### config.mk
export PLATFORM = ihp-sg13g2
export DESIGN_NAME = battleship_turn_ctrl_flat
export DESIGN_NICKNAME = d
export VERILOG_FILES = /design/src/rtl/battleship_pkg.sv /design/src/rtl/battleship_turn_ctrl_if.sv /design/src/rtl/btn_edge_sync.sv /design/src/rtl/battleship_turn_ctrl.sv /design/src/flat_wrapper.sv
export SDC_FILE = /design/constraint.sdc
export NUM_CORES = 1
export LEC_CHECK = 0
export BUFFER_PORTS_ARGS = -buffer_cell sg13g2_buf_2
export CAP_MARGIN = 20
export CORE_UTILIZATION = 40
export DETAILED_ROUTE_END_ITERATION = 8
export HOLD_SLACK_MARGIN = 0.02
export PLACE_DENSITY = 0.65
export SKIP_LAST_GASP = 1
export SLEW_MARGIN = 0
export SYNTH_ARGS = -nofsm -noshare
export SYNTH_HDL_FRONTEND = slang
export SYNTH_HIERARCHICAL = 1
export SYNTH_SLANG_ARGS = --single-unit
### constraint.sdc
create_clock -name clk -period 1.4 [get_ports clk]
set_input_delay 0.28 -clock clk [delete_from_list [all_inputs] [get_ports clk]]
set_output_delay 0.28 -clock clk [all_outputs]
set_load 0.01 [all_outputs]
### src/rtl/battleship_pkg.sv
// Shared types and constants for the battleship game-flow controller.
package battleship_pkg;

    typedef enum logic [2:0] {
        SEL     = 3'd0,
        PLACE   = 3'd1,
        P_TURN  = 3'd2,
        P_CHK   = 3'd3,
        PC_TURN = 3'd4,
        PC_CHK  = 3'd5,
        OVER    = 3'd6
    } state_t;

    localparam logic WIN_PLAYER = 1'b0;
    localparam logic WIN_PC     = 1'b1;

    function automatic int clamp_ships(input int req, input int max_ships);
        if (req < 1)
            return 1;
        if (req > max_ships)
            return max_ships;
        return req;
    endfunction

endpackage

### src/rtl/battleship_turn_ctrl_if.sv
// Front-end / board-datapath signal bundle of the turn controller.
interface battleship_turn_ctrl_if #(
    parameter int TURN_CYCLES    = 750_000_000,
    parameter int MAX_SHIPS      = 5,
    parameter int SHOTS_PER_TURN = 1
);
    localparam int TW = $clog2(TURN_CYCLES);
    localparam int SW = $clog2(MAX_SHIPS + 1);
    localparam int KW = $clog2(SHOTS_PER_TURN + 1);

    logic          btn;
    logic [SW-1:0] n_ships_in;
    logic          place_ok;
    logic          shot_valid;
    logic          shot_sunk;

    logic          sel_ships;
    logic          place_en;
    logic          player_turn;
    logic          chk_player;
    logic          pc_fire;
    logic          chk_pc;
    logic          timer_en;
    logic [TW-1:0] time_left;
    logic [SW-1:0] n_ships;
    logic [SW-1:0] ships_left;
    logic [KW-1:0] shots_left;
    logic [SW-1:0] p_sunk;
    logic [SW-1:0] pc_sunk;
    logic          game_over;
    logic          winner;
    logic          pc_error;

    modport master (
        input  btn, n_ships_in, place_ok, shot_valid, shot_sunk,
        output sel_ships, place_en, player_turn, chk_player, pc_fire, chk_pc,
               timer_en, time_left, n_ships, ships_left, shots_left,
               p_sunk, pc_sunk, game_over, winner, pc_error
    );

    modport slave (
        output btn, n_ships_in, place_ok, shot_valid, shot_sunk,
        input  sel_ships, place_en, player_turn, chk_player, pc_fire, chk_pc,
               timer_en, time_left, n_ships, ships_left, shots_left,
               p_sunk, pc_sunk, game_over, winner, pc_error
    );

endinterface

### src/rtl/btn_edge_sync.sv
// Two-flop synchroniser for an asynchronous button plus rising-edge pulse.
module btn_edge_sync (
    input  logic clk,
    input  logic rst_n,
    input  logic btn_raw,
    output logic btn_pe
);

    // [0],[1] synchronise; [2] holds the previous synchronised level
    logic [2:0] sh_q, sh_d;

    always_comb sh_d = {sh_q[1:0], btn_raw};

    always_ff @(posedge clk or negedge rst_n) begin
        if (!rst_n)
            sh_q <= '0;
        else
            sh_q <= sh_d;
    end

    assign btn_pe = sh_q[1] & ~sh_q[2];

endmodule

### src/rtl/battleship_turn_ctrl.sv
// Battleship game-flow controller: selection, placement, timed player turns,
// PC turns with bounded retries, sunk-ship win tracking and restart.
//   state   | meaning
//   SEL     | choose fleet size, wait for btn
//   PLACE   | count legal player placements
//   P_TURN  | player aiming, turn timer running
//   P_CHK   | player shot evaluated
//   PC_TURN | PC target request
//   PC_CHK  | PC shot evaluated
//   OVER    | game ended, wait for btn to restart
module battleship_turn_ctrl
    import battleship_pkg::*;
#(
    parameter int TURN_CYCLES    = 750_000_000,
    parameter int MAX_SHIPS      = 5,
    parameter int SHOTS_PER_TURN = 1,
    parameter int PC_RETRY_MAX   = 8
) (
    input  logic                   clk,
    input  logic                   rst_n,
    battleship_turn_ctrl_if.master bus
);

    localparam int TW = $clog2(TURN_CYCLES);
    localparam int SW = $clog2(MAX_SHIPS + 1);
    localparam int KW = $clog2(SHOTS_PER_TURN + 1);
    localparam int RW = $clog2(PC_RETRY_MAX + 1);

    state_t        state_q, state_d;
    logic [TW-1:0] time_left_q, time_left_d;
    logic [SW-1:0] n_ships_q, n_ships_d;
    logic [SW-1:0] ships_left_q, ships_left_d;
    logic [KW-1:0] shots_left_q, shots_left_d;
    logic [SW-1:0] p_sunk_q, p_sunk_d;
    logic [SW-1:0] pc_sunk_q, pc_sunk_d;
    logic [RW-1:0] retry_q, retry_d;
    logic          winner_q, winner_d;
    logic          pc_error_q, pc_error_d;

    logic          btn_pe;
    logic          load_turn, pc_entry;
    logic [SW-1:0] ships_dec, p_sunk_inc, pc_sunk_inc, clamped;
    logic [KW-1:0] shots_dec;
    logic [RW-1:0] retry_inc;

    btn_edge_sync u_btn (
        .clk    (clk),
        .rst_n  (rst_n),
        .btn_raw(bus.btn),
        .btn_pe (btn_pe)
    );

    // Saturating step values; counters never wrap
    assign ships_dec   = (ships_left_q == '0) ? '0 : ships_left_q - SW'(1);
    assign shots_dec   = (shots_left_q == '0) ? '0 : shots_left_q - KW'(1);
    assign p_sunk_inc  = (p_sunk_q  == '1) ? p_sunk_q  : p_sunk_q  + SW'(bus.shot_sunk);
    assign pc_sunk_inc = (pc_sunk_q == '1) ? pc_sunk_q : pc_sunk_q + SW'(bus.shot_sunk);
    assign retry_inc   = (retry_q   == '1) ? retry_q   : retry_q   + RW'(1);
    assign clamped     = SW'(clamp_ships(int'(bus.n_ships_in), MAX_SHIPS));

    always_ff @(posedge clk or negedge rst_n) begin
        if (!rst_n) begin
            state_q      <= SEL;
            time_left_q  <= '0;
            n_ships_q    <= SW'(1);
            ships_left_q <= '0;
            shots_left_q <= '0;
            p_sunk_q     <= '0;
            pc_sunk_q    <= '0;
            retry_q      <= '0;
            winner_q     <= 1'b0;
            pc_error_q   <= 1'b0;
        end else begin
            state_q      <= state_d;
            time_left_q  <= time_left_d;
            n_ships_q    <= n_ships_d;
            ships_left_q <= ships_left_d;
            shots_left_q <= shots_left_d;
            p_sunk_q     <= p_sunk_d;
            pc_sunk_q    <= pc_sunk_d;
            retry_q      <= retry_d;
            winner_q     <= winner_d;
            pc_error_q   <= pc_error_d;
        end
    end

    always_comb begin
        state_d      = state_q;
        time_left_d  = time_left_q;
        n_ships_d    = n_ships_q;
        ships_left_d = ships_left_q;
        shots_left_d = shots_left_q;
        p_sunk_d     = p_sunk_q;
        pc_sunk_d    = pc_sunk_q;
        retry_d      = retry_q;
        winner_d     = winner_q;
        pc_error_d   = pc_error_q;
        load_turn    = 1'b0;
        pc_entry     = 1'b0;

        case (state_q)
            SEL: if (btn_pe) begin
                n_ships_d    = clamped;
                ships_left_d = clamped;
                state_d      = PLACE;
            end
            PLACE: if (bus.place_ok) begin
                ships_left_d = ships_dec;
                if (ships_left_q == SW'(1)) begin
                    state_d   = P_TURN;
                    load_turn = 1'b1;
                end
            end
            // btn beats a simultaneous timeout
            P_TURN: begin
                if (btn_pe)
                    state_d = P_CHK;
                else if (time_left_q == '0) begin
                    state_d  = PC_TURN;
                    pc_entry = 1'b1;
                end else
                    time_left_d = time_left_q - TW'(1);
            end
            P_CHK: begin
                state_d = P_TURN;
                if (bus.shot_valid) begin
                    shots_left_d = shots_dec;
                    p_sunk_d     = p_sunk_inc;
                    if (p_sunk_inc == n_ships_q) begin
                        state_d  = OVER;
                        winner_d = WIN_PLAYER;
                    end else if (shots_dec == '0) begin
                        state_d  = PC_TURN;
                        pc_entry = 1'b1;
                    end
                end
            end
            PC_TURN: state_d = PC_CHK;
            PC_CHK: begin
                state_d = PC_TURN;
                if (bus.shot_valid) begin
                    retry_d      = '0;
                    shots_left_d = shots_dec;
                    pc_sunk_d    = pc_sunk_inc;
                    if (pc_sunk_inc == n_ships_q) begin
                        state_d  = OVER;
                        winner_d = WIN_PC;
                    end else if (shots_dec == '0) begin
                        state_d   = P_TURN;
                        load_turn = 1'b1;
                    end
                end else begin
                    retry_d = retry_inc;
                    if (retry_inc == RW'(PC_RETRY_MAX)) begin
                        pc_error_d = 1'b1;
                        state_d    = P_TURN;
                        load_turn  = 1'b1;
                    end
                end
            end
            OVER: if (btn_pe) begin
                state_d    = SEL;
                p_sunk_d   = '0;
                pc_sunk_d  = '0;
                pc_error_d = 1'b0;
                winner_d   = 1'b0;
            end
            default: state_d = SEL;
        endcase

        if (load_turn) begin
            time_left_d  = TW'(TURN_CYCLES - 1);
            shots_left_d = KW'(SHOTS_PER_TURN);
        end
        if (pc_entry) begin
            shots_left_d = KW'(SHOTS_PER_TURN);
            retry_d      = '0;
        end
    end

    always_comb begin
        bus.sel_ships   = (state_q == SEL);
        bus.place_en    = (state_q == PLACE);
        bus.player_turn = (state_q == P_TURN);
        bus.timer_en    = (state_q == P_TURN);
        bus.chk_player  = (state_q == P_CHK);
        bus.pc_fire     = (state_q == PC_TURN);
        bus.chk_pc      = (state_q == PC_CHK);
        bus.game_over   = (state_q == OVER);
        bus.time_left   = time_left_q;
        bus.n_ships     = n_ships_q;
        bus.ships_left  = ships_left_q;
        bus.shots_left  = shots_left_q;
        bus.p_sunk      = p_sunk_q;
        bus.pc_sunk     = pc_sunk_q;
        bus.winner      = winner_q;
        bus.pc_error    = pc_error_q;
    end

endmodule

### src/flat_wrapper.sv
// flat-port wrapper written by rule: the top's interface ports become plain ports
module battleship_turn_ctrl_flat import battleship_pkg::*;
#(
    parameter int TURN_CYCLES    = 750_000_000,
    parameter int MAX_SHIPS      = 5,
    parameter int SHOTS_PER_TURN = 1,
    parameter int PC_RETRY_MAX   = 8
)
  (clk, rst_n, bus_btn, bus_n_ships_in, bus_place_ok, bus_shot_valid, bus_shot_sunk, bus_sel_ships, bus_place_en, bus_player_turn, bus_chk_player, bus_pc_fire, bus_chk_pc, bus_timer_en, bus_time_left, bus_n_ships, bus_ships_left, bus_shots_left, bus_p_sunk, bus_pc_sunk, bus_game_over, bus_winner, bus_pc_error);
  battleship_turn_ctrl_if #(.TURN_CYCLES(TURN_CYCLES), .MAX_SHIPS(MAX_SHIPS), .SHOTS_PER_TURN(SHOTS_PER_TURN)) bus_i ();
  input  logic clk;
  input  logic rst_n;
  input wire logic [$bits(bus_i.btn)-1:0] bus_btn;
  input wire logic [$bits(bus_i.n_ships_in)-1:0] bus_n_ships_in;
  input wire logic [$bits(bus_i.place_ok)-1:0] bus_place_ok;
  input wire logic [$bits(bus_i.shot_valid)-1:0] bus_shot_valid;
  input wire logic [$bits(bus_i.shot_sunk)-1:0] bus_shot_sunk;
  output wire logic [$bits(bus_i.sel_ships)-1:0] bus_sel_ships;
  output wire logic [$bits(bus_i.place_en)-1:0] bus_place_en;
  output wire logic [$bits(bus_i.player_turn)-1:0] bus_player_turn;
  output wire logic [$bits(bus_i.chk_player)-1:0] bus_chk_player;
  output wire logic [$bits(bus_i.pc_fire)-1:0] bus_pc_fire;
  output wire logic [$bits(bus_i.chk_pc)-1:0] bus_chk_pc;
  output wire logic [$bits(bus_i.timer_en)-1:0] bus_timer_en;
  output wire logic [$bits(bus_i.time_left)-1:0] bus_time_left;
  output wire logic [$bits(bus_i.n_ships)-1:0] bus_n_ships;
  output wire logic [$bits(bus_i.ships_left)-1:0] bus_ships_left;
  output wire logic [$bits(bus_i.shots_left)-1:0] bus_shots_left;
  output wire logic [$bits(bus_i.p_sunk)-1:0] bus_p_sunk;
  output wire logic [$bits(bus_i.pc_sunk)-1:0] bus_pc_sunk;
  output wire logic [$bits(bus_i.game_over)-1:0] bus_game_over;
  output wire logic [$bits(bus_i.winner)-1:0] bus_winner;
  output wire logic [$bits(bus_i.pc_error)-1:0] bus_pc_error;
  assign bus_i.btn = bus_btn;
  assign bus_i.n_ships_in = bus_n_ships_in;
  assign bus_i.place_ok = bus_place_ok;
  assign bus_i.shot_valid = bus_shot_valid;
  assign bus_i.shot_sunk = bus_shot_sunk;
  assign bus_sel_ships = bus_i.sel_ships;
  assign bus_place_en = bus_i.place_en;
  assign bus_player_turn = bus_i.player_turn;
  assign bus_chk_player = bus_i.chk_player;
  assign bus_pc_fire = bus_i.pc_fire;
  assign bus_chk_pc = bus_i.chk_pc;
  assign bus_timer_en = bus_i.timer_en;
  assign bus_time_left = bus_i.time_left;
  assign bus_n_ships = bus_i.n_ships;
  assign bus_ships_left = bus_i.ships_left;
  assign bus_shots_left = bus_i.shots_left;
  assign bus_p_sunk = bus_i.p_sunk;
  assign bus_pc_sunk = bus_i.pc_sunk;
  assign bus_game_over = bus_i.game_over;
  assign bus_winner = bus_i.winner;
  assign bus_pc_error = bus_i.pc_error;
  battleship_turn_ctrl #(.TURN_CYCLES(TURN_CYCLES), .MAX_SHIPS(MAX_SHIPS), .SHOTS_PER_TURN(SHOTS_PER_TURN), .PC_RETRY_MAX(PC_RETRY_MAX)) u_core (.clk(clk), .rst_n(rst_n), .bus(bus_i));
endmodule
**After elaboration in Yosys (flattened, before gate mapping)**

Index checks and enable logic that the tools add are counted.

- Equality and inequality tests: 26
- Multiplexer cells: 65
- Shifts and indexed selects: 0
- Add/sub/neg operators: 6
- Div/mod/pow operators: 0
- Reduce and logical (&&, ||, !) cells: 21
- Bitwise logic cells: 2
- $lt $le $gt $ge: 2
- Multiply operators: 0

Operator list:

| cell | count |
|---|---|
| 2-to-1 mux 30 bit | 4 |
| 2-to-1 mux 3 bit | 23 |
| logical NOT 30 bit | 1 |
| subtractor 30 x 1 -> 30 bit, second input constant | 1 |
| 2-to-1 mux 1 bit | 26 |
| case mux 3 bit (7 select lines) | 1 |
| case mux 3 bit (2 select lines) | 3 |
| 2-to-1 mux 4 bit | 4 |
| equality test 3 bit, second input constant | 5 |
| != test 2 x 1 -> 1 bit, second input constant | 7 |
| AND reduction 3 bit | 4 |
| != test 2 bit, second input constant | 5 |
| nonzero test 2 bit | 5 |
| nonzero test 3 bit | 3 |
| equality test 4 bit, second input constant | 2 |
| adder 3 x 1 -> 3 bit | 2 |
| equality test 3 x 1 -> 1 bit, second input constant | 2 |
| equality test 3 x 2 -> 1 bit, second input constant | 2 |
| equality test 3 bit | 2 |
| logical NOT 3 bit | 2 |
| case mux 1 bit (2 select lines) | 3 |
| AND reduction 6 bit | 1 |
| AND reduction 5 bit | 1 |
| adder 4 x 1 -> 4 bit, second input constant | 1 |
| 11 further kinds | 12 |

- Bits in latches: 0
- Memories kept: 0
- Output and inout bits: 53
- Logic and storage cells: 133
- ROM bits: 0
- Memory bits (writable): 0
- Bits of input ports: 9
- Register bits after elaboration: 55

**Logic depth before layout (Yosys ltp)**

Gate-level depths: netlist of run 1.

- Word-level depth: 8
- Mapped depth: 10
- Gate-level depth less buffers: 7

**Hierarchy**

The synthesis of run 1 kept the hierarchy.

By module, submodules not included:

| module | area an instance (sq um) | instances | cells each | seq. area each (sq um) |
|---|---|---|---|---|
| battleship_turn_ctrl | 5,357.7 | 1 | 349 | 2,547.4 |
| btn_edge_sync | 159.7 | 1 | 4 | 147.0 |

**Worst setup path before layout of run 1**

OpenSTA, ideal clock, no wires.

- Kind: reg2reg
- Start: register u_core.time_left_q[5] (netlist: u_core/bus.time_left[5])
- End: register u_core.state_q[1]
- Setup time: 0.119 ns
- Cell stages (with the launch flop): 7
- Required time: 1.281 ns
- Data arrival time: 1.418 ns
- Slack: -0.137 ns
- Buffers on the path: 0
- Clock period less this slack: 1.537 ns
- Cells stage by stage: dfrbpq_1 or4_1 nor4_1 nand4_1 and2_1 or3_1 mux2_1

- Cells in the longest elaborated chain, start to end: 3

Ends and longest elaborated chain:

| what | line | RTL |
|---|---|---|
| start, declared | battleship_turn_ctrl.sv:30 | `logic [TW-1:0] time_left_q, time_left_d;` |
| start signal, assigned | battleship_turn_ctrl.sv:75 | `time_left_q <= time_left_d;` |
| logical NOT 30 bit | battleship_turn_ctrl.sv:118 | `else if (time_left_q == '0) begin` |
| != test 3 x 1 -> 1 bit (no line) | -- |  |
| AND reduction 5 bit (no line) | -- |  |
| end signal, assigned | battleship_turn_ctrl.sv:74 | `state_q <= state_d;` |
| end, declared | battleship_turn_ctrl.sv:29 | `state_t state_q, state_d;` |

No other way between the ends.
A chain may end at the register's enable or synchronous reset.

**Final worst setup path of run 1**

- Start: register u_core.time_left_q[1] (netlist: u_core/bus.time_left[1])
- End: register u_core.state_q[1]

Same word-level chain as after synthesis.

==> impl_metrics.toml, run 1 <==
[status]
outcome = "complete, no violations"

[timing]
fin_skew_ns = 0.0118
clock.fmax_ghz = 0.724
sum_of_negative_setup_slack_ns = 0
max_slew.worst_pin.slew_ns = 0.235
post-route-min-period_ns = 1.38
setup_viol = 0
final_hold_viol_count = 0
report.final.slew_viol_count = 0
setup_slack_ns = 0.0186
finalHoldWorstSlack_ns = 0.124
worst_rel_slew_slack = 0.906
unrepaired_setup_endpoints_after_global_routing = "true"
final.period_utilization = 0.987
drv_fanout = 0

[power_and_ir_drop]
max-vdd-ir-drop_uv = 11300
power.density_nw_per_um2 = 790
leakage_nw = 438
report.power.total_mw = 5.34

[clock_network]
cts_tree = "built"
htreeDepth = 3
path_clk_slew_ns = 0.05
clock_path_buffers = 2
clk_latency_ns = 0.24
clkSinkCount = 55
cts_root_buf = "buf_4"
postCtsHoldBufs = 0
cts_made_buffers = 9

[placed_design]
gpl.final_weighted_congestion = 0.521
buffer_ports.inserted = 61
hpwl_mm = 8.85
place_ws_ns = -0.00531
dpl_cell_area_um2 = 6430

[worst_setup_path]
worst_r2r_endpoint = "u_core/state_q[1]"
required_ns = 1.52
timing.rr.start = "u_core/bus.time_left[1]"
timing_worst_setup_path_type = "reg -> reg"
start_kind = "flop"
timing.reg2reg.setup_slack_ns = 0.02
rr_worst_depth = 6
critical_path.max_fanout = 3
timing.critical_path.arrival_ns = 1.51
worstSetupEndpointType = "flop"

[finish]
final_layout_size_suffix_gt1_frac = 0.220
most_common_library_cell_in_the_layout_ignoring_fill_and_taps = "buf_2"
postLayoutCellArea_um2 = 6760
areaGrowthSynthToFinish_pct = 22.5
most_frequent_cells_in_the_layout = "72 x buf_2, 52 x buf_1, 48 x dfrbpq_1"
nNetsFinal = 485
diodes = 0

[die]
floorplan.tapcells = 0
fp-row-count = 30
floorplan.initialDensity = 0.415
floorplan.die.width_um = 152
die_y_um = 152
boundaryPins = 62
dieArea_um2 = 23200
fp.coreArea_um2 = 13300

[route]
wl_mm = 11.3
detail-route-antenna-nets = 0
firstDrtPassIters = 5
remaining_drc_errors = 0
route.vias.total = 2887
wire_per_inst_um = 23.5
drtIter0Drc = 184
viasPerCell = 6.00

[yosys]
synthesis.instances = 353
synth_largest_area_cell = "dfrbpq_1"
synthDistinctLibCells = 30
synthesis.area_um2 = 5520
synth_seq_area_share = 0.488
synthesis_warning_total = 5
synth_nets = 362
synth.top_cell.area_share = 0.488
syn-mean-instance-area_um2 = 15.6
top_post_synthesis_cells_by_area = "dfrbpq_1 49%, nand2_1 5.4%, nand3_1 4.6%"
ys_seq_elements = 55

[min_path]
min_path_cells = 1
hold_path_class = "in -> reg"
hp-start = "bus_btn"
holdPathEnd = "u_core/u_btn/sh_q[0]"

[global_route]
grt_start_max_net_pins = 9
globalRoute.totalOverflow = 0
grt_antenna_before_repair = 0
first_pass_grt_wire_length_mm = 18.5
grt.total_usage = 0.0671
grt_pass1_vias = 3016

[job]
drv_cap = 0
-- cell families (layout without fill, tap and decap cells) --
| kind of cell | Yosys count | count (layout) | share of synthesized area |
|---|---|---|---|
| muxes | 8 | 8 | 0.0263 |
| buffers and inverters | 28 | 156 | 0.0316 |
| and+or+nand+nor | 185 | 185 | 0.303 |
| DFF | 55 | 55 | 0.488 |
| AOI/OAI and AO/OA | 62 | 62 | 0.112 |
| xor gates and xnor gates | 15 | 15 | 0.0395 |
-- area by class of cell --
cell class	instances	area, um^2
clock buffers	15	174
clock inverters	1	5.44
fillers	785	6520
inverters	17	94.3
multi-input cells	270	2700
flip-flops and latches	55	2710
repair buffers	123	1080
-- registers in the layout (all words and copies together) (netlist names) --
| name | count |
|---|---|
| u_core/bus.pc_sunk | 3 |
| u_core/u_btn/sh_q | 3 |
| u_core/retry_q | 4 |
| u_core/bus.pc_error | 1 |
| u_core/state_q | 3 |
| u_core/bus.shots_left | 1 |
| u_core/bus.ships_left | 3 |
| u_core/bus.winner | 1 |
| u_core/bus.p_sunk | 3 |
| u_core/bus.n_ships | 3 |
| u_core/bus.time_left | 30 |
-- layer usage --
layer / global-route usage / part of all wire / vias up / routed length, um
Metal1: - / - / 1525 / -
Metal2: 0.163 / 0.52 / 1310 / 5850
Metal3: 0.110 / 0.46 / 52 / 5220
Metal4: 0.00157 / 0.019 / 0 / 217
Metal5: 0 / 0 / - / 0
-- synthesized netlist by cell type, drive strengths merged --
| cell | number |
|---|---|
| a21o | 3 |
| a21oi | 22 |
| a221oi | 6 |
| a22oi | 6 |
| and2 | 13 |
| and3 | 5 |
| and4 | 1 |
| buf | 11 |
| dfrbpq | 55 |
| inv | 17 |
| mux2 | 8 |
| nand2 | 41 |
| nand2b | 9 |
| nand3 | 28 |
| nand3b | 8 |
| nand4 | 4 |
| nor2 | 32 |
| nor2b | 8 |
| nor3 | 17 |
| nor4 | 4 |
| o21ai | 25 |
| or2 | 7 |
| or3 | 5 |
| or4 | 3 |
| xnor2 | 6 |
| xor2 | 9 |
-- worst max path at each step --
stage	slack [ns]	depth (start not counted)	startpoint	endpoint
after floorplan	-0.1	6	u_core/bus.time_left[17]	u_core/state_q[1]
after global placement	0.03	7	u_core/bus.time_left[0]	u_core/bus.time_left[5]
after detailed placement	-0.005	7	bus_shot_sunk	u_core/retry_q[1]
after CTS	-0.01	5	u_core/state_q[0]	bus_place_en
after global routing	-0.08	6	u_core/bus.time_left[2]	u_core/state_q[1]
final	0.02	6	u_core/bus.time_left[1]	u_core/state_q[1]
-- critical path: stages (launching register included) --
cell      delay, ns
dfrbpq_1       0.19
or4_1          0.24
nor4_2         0.18
nand4_1        0.22
and2_1         0.14
or3_1          0.17
mux2_1         0.13
-- metrics by stage --
stage                     std cells   util
after floorplan                 353      -
after global placement          455  0.484
after detailed placement        455  0.484
after CTS                       471  0.499
after global routing            481  0.509
final                           481  0.509
-- power by group --
part / total [mW] / internal, mW / switching (mW)
registers: 2.91 / 2.63 / 0.282
logic: 1.78 / 0.845 / 0.931
clock network: 0.647 / 0.288 / 0.359
total: 5.34 / 3.76 / 1.57
-- what timing repair did --
action,in CTS,in global routing
resized for setup,3,17
pin swaps,2,11
endpoints found under the hold margin,0,0
setup buffers,0,10
endpoints found under the setup margin,4,33
Note: power is estimated with default switching activity, not from simulation.
==> inputs of run 2 (changes only) <==
- CORE_UTILIZATION: 40 -> 30
- PLACE_DENSITY: 0.65 -> 0.51
- REMOVE_ABC_BUFFERS: unset -> 1
- SKIP_CTS_REPAIR_TIMING: unset -> 1
==> impl_metrics.toml, run 2 (synthesized netlist as in run 1, its figures left out) <==
[status]
outcome = "complete, no violations"

[finish]
diodes = 0
most_frequent_cells_in_the_layout = "71 x buf_2, 59 x buf_1, 49 x dfrbpq_1"
areaGrowthSynthToFinish_pct = 23.6
most_common_library_cell_in_the_layout_ignoring_fill_and_taps = "buf_2"
largest_register_ffs = 30
final_layout_size_suffix_gt1_frac = 0.216
postLayoutCellArea_um2 = 6820
layout.filler_cells = 1170
nNetsFinal = 497

[route]
drtIter0Drc = 150
firstDrtPassIters = 4
detail-route-antenna-nets = 0
wl_metal3_mm = 5.58
wl_mm = 12.2
wl_metal4_um = 142
wire_per_inst_um = 25.1
viasPerCell = 5.95
remaining_drc_errors = 0
route.vias.total = 2897
post_route_metal2_wirelength_mm = 6.50

[timing]
drv_fanout = 0
max_slew.worst_pin.slew_ns = 0.235
clock.fmax_ghz = 0.723
final_hold_viol_count = 0
final.period_utilization = 0.988
setup_viol = 0
fin_skew_ns = 0.00850
report.final.slew_viol_count = 0
unrepaired_setup_endpoints_after_global_routing = "true"
setup_slack_ns = 0.0169
worst_rel_slew_slack = 0.906
post-route-min-period_ns = 1.38

[clock_network]
path_clk_slew_ns = 0.06
clkSinkCount = 55
htreeDepth = 3
cts_made_buffers = 9
clk_latency_ns = 0.24
cts_tree = "built"
cts_root_buf = "buf_4"
clock_path_buffers = 2

[min_path]
hp-start = "bus_btn"
min_path_cells = 1
hold_path_class = "in -> reg"
holdPathEnd = "u_core/u_btn/sh_q[0]"

[worst_setup_path]
critical_path_cell_by_cell = "or4_1 > nor4_2 > buf_2 > nand4_1 > and2_2 > or3_1 > mux2_1"
required_ns = 1.52
worstSetupEndpointType = "flop"
worst_r2r_endpoint = "u_core/state_q[1]"
slowest_stage = "or4_1"
timing.reg2reg.setup_slack_ns = 0.02
timing.rr.start = "u_core/bus.time_left[4]"
max_stage_delay_ns = 0.23
timing.critical_path.arrival_ns = 1.50
critical_path.max_fanout = 3
start_kind = "flop"
timing_worst_setup_path_type = "reg -> reg"
rr_worst_depth = 7

[die]
boundaryPins = 62
floorplan.die.width_um = 171
floorplan.tapcells = 0
fp.coreArea_um2 = 17800
floorplan.initialDensity = 0.309
dieArea_um2 = 29100
die_y_um = 171
fp-row-count = 35

[placed_design]
buffer_ports.inserted = 61
dpl_cell_area_um2 = 6540
gpl.final_weighted_congestion = 0.490
hpwl_mm = 9.47
place_ws_ns = -0.0381

[global_route]
grt_antenna_before_repair = 0
grt.total_usage = 0.0579
grt_start_max_net_pins = 9
globalRoute.totalOverflow = 0
grt_pass1_vias = 3022
first_pass_grt_wire_length_mm = 19.2

[power_and_ir_drop]
max-vdd-ir-drop_uv = 6440
report.power.total_mw = 5.30
leakage_nw = 714
power.density_nw_per_um2 = 777

[job]
drv_cap = 0
## run 2: worst max-delay path by stage
stage                                   end                    start  slack, ns  cells past startpoint
floorplan                 u_core/state_q[1]  u_core/bus.time_left[5]      -0.14                      6
global placement          u_core/state_q[1]  u_core/bus.time_left[0]      -0.02                      7
detailed placement        u_core/state_q[1]  u_core/bus.time_left[4]      -0.04                      7
CTS                              bus_chk_pc        u_core/state_q[2]      -0.06                      6
global route        u_core/bus.time_left[5]  u_core/bus.time_left[5]      -0.06                      8
finish                    u_core/state_q[1]  u_core/bus.time_left[4]       0.02                      7
## run 2: cell type report
type                            instances  area, um^2  share of cell area
Clock buffer                            9         131              0.0192
Clock inverter                          1        5.44            0.000798
Inverter                               17        94.3              0.0138
Multi-Input combinational cell        270        2690               0.395
Sequential cell                        55        2710               0.397
Timing Repair Buffer                  135        1190               0.175
## run 2: per-layer routing
metal,part of all wire,track usage
Metal5,0,0
Metal3,0.46,0.0943
Metal2,0.53,0.142
Metal4,0.012,0
## run 2: critical path: cells and delay by family (launching register included)
family | cells | cell delay [ns]
flops | 1 | 0.19
simple gates | 5 | 0.82
mux | 1 | 0.14
buf+inv | 1 | 0.11
## run 2: report_power, final
| part | internal, mW | switching (mW) |
|---|---|---|
| registers | 2.63 | 0.276 |
| clock network | 0.240 | 0.351 |
| logic | 0.857 | 0.940 |
| total | 3.73 | 1.57 |
## run 2: through the flow
stage,hold slack [ns],cells,TNS [ns],utilization
floorplan,0.184,342,-0.658,-
global placement,0.186,466,-0.0204,0.366
detailed placement,0.185,466,-0.114,0.366
CTS,0.111,476,-0.339,0.374
global route,0.0860,487,-0.392,0.382
finish,0.127,487,0,0.382
==> inputs of run 3 (changes only) <==
- BUFFER_PORTS_ARGS: -buffer_cell sg13g2_buf_2 -> unset
- DONT_BUFFER_PORTS: unset -> 1
- PLACE_DENSITY: 0.51 -> 0.47
- SETUP_SLACK_MARGIN: unset -> 0.02
==> impl_metrics.toml, run 3 (synthesized netlist as in run 1, its figures left out) <==
[power_and_ir_drop]
proportion_of_total_power_due_to_net_switching = 0.298
p_seq_frac = 0.573
p_int_mw = 3.57
power.net_switching_mw = 1.51
max-vdd-ir-drop_uv = 5640
leakage_nw = 741
power.density_nw_per_um2 = 807
power.share.clock = 0.116
share_comb_of_total_power = 0.311

[finish]
layout.filler_cells = 1181
most_frequent_cells_in_the_layout = "67 x buf_1, 49 x dfrbpq_1, 37 x nand2_1"
multiInputGateArea_um2 = 2690
areaGrowthSynthToFinish_pct = 14.1
most_common_library_cell_in_the_layout_ignoring_fill_and_taps = "buf_1"
largest_register_ffs = 30
diodes = 0
final_layout_size_suffix_gt1_frac = 0.104
nNetsFinal = 444
register_area_um2 = 2710

[global_route]
grt_pass1_vias = 2782
grt_start_max_net_pins = 56
grt.total_usage = 0.0563
globalRoute.totalOverflow = 0
grt_antenna_before_repair = 0
first_pass_grt_wire_length_mm = 18.5

[timing]
setup_viol = 0
final.period_utilization = 0.999
post-route-min-period_ns = 1.40
fin_skew_ns = 0.00381
unrepaired_setup_endpoints_after_global_routing = "true"
setup_slack_ns = 0.00182
report.final.slew_viol_count = 0
finalHoldWorstSlack_ns = 0.0686
worst_rel_slew_slack = 0.918
final_hold_viol_count = 0
drv_fanout = 0
clock.fmax_ghz = 0.715
max_slew.worst_pin.slew_ns = 0.205

[status]
outcome = "complete, no violations"

[worst_setup_path]
timing_worst_setup_path_type = "reg -> reg"
worstSetupEndpointType = "flop"
timing.critical_path.buf_inv = 2
critical_path.max_fanout = 3
rr_worst_depth = 8
timing.critical_path.arrival_ns = 1.51
worst_r2r_endpoint = "u_core/state_q[2]"
timing.reg2reg.setup_slack_ns = 0.002
timing.rr.start = "u_core/bus.time_left[3]"
start_kind = "flop"
required_ns = 1.51
critical_path_cell_by_cell = "or4_1 > nor4_2 > nand4_1 > buf_2 > and2_2 > or3_1 > buf_2 > a21oi_2"
slowest_stage = "or4_1"
max_stage_delay_ns = 0.23
critical-path-top-cell-by-count = "buf_2"
timing.critical_path.max_delay_family = "simple AND/OR/NAND/NOR gates"

[route]
wire_per_inst_um = 27.4
wl_mm = 11.9
remaining_drc_errors = 0
detail-route-antenna-nets = 0
viasPerCell = 6.34
firstDrtPassIters = 4
route.vias.total = 2751
drtIter0Drc = 135

[die]
floorplan.initialDensity = 0.309
dieArea_um2 = 29100
floorplan.tapcells = 0
fp.coreArea_um2 = 17800
boundaryPins = 62
fp-row-count = 35
die_y_um = 171
floorplan.die.width_um = 171

[clock_network]
clkSinkCount = 55
cts_tree = "built"
htreeDepth = 3
cts_made_buffers = 9
cts_root_buf = "buf_4"
clock_path_buffers = 2
clk_latency_ns = 0.23
path_clk_slew_ns = 0.05

[placed_design]
buffer_ports.inserted = 0
hpwl_mm = 9.12
gpl.final_weighted_congestion = 0.495
place_ws_ns = -0.0896

[min_path]
min_path_cells = 0
hp-start = "bus_btn"
holdPathEnd = "u_core/u_btn/sh_q[0]"
hold_path_class = "in -> reg"

[job]
drv_cap = 0
-- run 3: worst max path at each step --
stage / from / endpoint / slack, ns / cells past startpoint
floorplan: u_core/bus.time_left[5] / u_core/state_q[1] / -0.14 / 6
global placement: u_core/bus.time_left[0] / u_core/state_q[1] / -0.10 / 6
detailed placement: u_core/bus.time_left[0] / u_core/state_q[1] / -0.09 / 6
CTS: u_core/bus.time_left[0] / u_core/state_q[1] / -0.12 / 6
global route: u_core/bus.time_left[3] / u_core/state_q[2] / -0.05 / 8
finish: u_core/bus.time_left[3] / u_core/state_q[2] / 0.002 / 8
-- run 3: per-stage QoR --
step / cells / util / setup TNS (ns) / power, mW / cell area (um^2)
after global routing: 434 / 0.353 / -0.296 / 5.43 / 6300
final: 434 / 0.353 / 0 / 5.08 / 6300
after floorplan: 342 / - / -0.658 / 3.88 / 5440
after CTS: 422 / 0.344 / -1.02 / 5.07 / 6130
after detailed placement: 412 / 0.336 / -0.644 / 4.48 / 6000
after global placement: 412 / 0.336 / -0.426 / 4.45 / 6000
-- run 3: power groups by stage --
stage	combinational, mW	sequential [mW]	clock (mW)
floorplan	0.905	2.98	0
global placement	1.52	2.93	0
detailed placement	1.54	2.94	0
CTS	1.55	2.90	0.619
global route	1.80	2.95	0.679
finish	1.58	2.91	0.591
-- run 3: final cells by class --
type | instances | share of cell area
multi-input combinational | 270 | 0.428
sequential | 55 | 0.430
timing repair buffer | 82 | 0.106
inverter | 17 | 0.0150
clock buffer | 9 | 0.0207
clock inverter | 1 | 0.000865
-- run 3: worst register-to-register path: cells and delay by family, from the launching register on --
family / cells / stage delay (ns)
flip-flops: 1 / 0.19
AO/OA/AOI/OAI: 1 / 0.06
AND/OR/NAND/NOR: 5 / 0.82
buffers and inverters: 2 / 0.20
-- run 3: metal layers --
| layer | vias up | routed length [um] | GRT usage |
|---|---|---|---|
| Metal5 | - | 0 | 0 |
| Metal4 | 0 | 185 | 0 |
| Metal3 | 38 | 5630 | 0.0966 |
| Metal2 | 1275 | 6090 | 0.132 |
| Metal1 | 1438 | - | - |
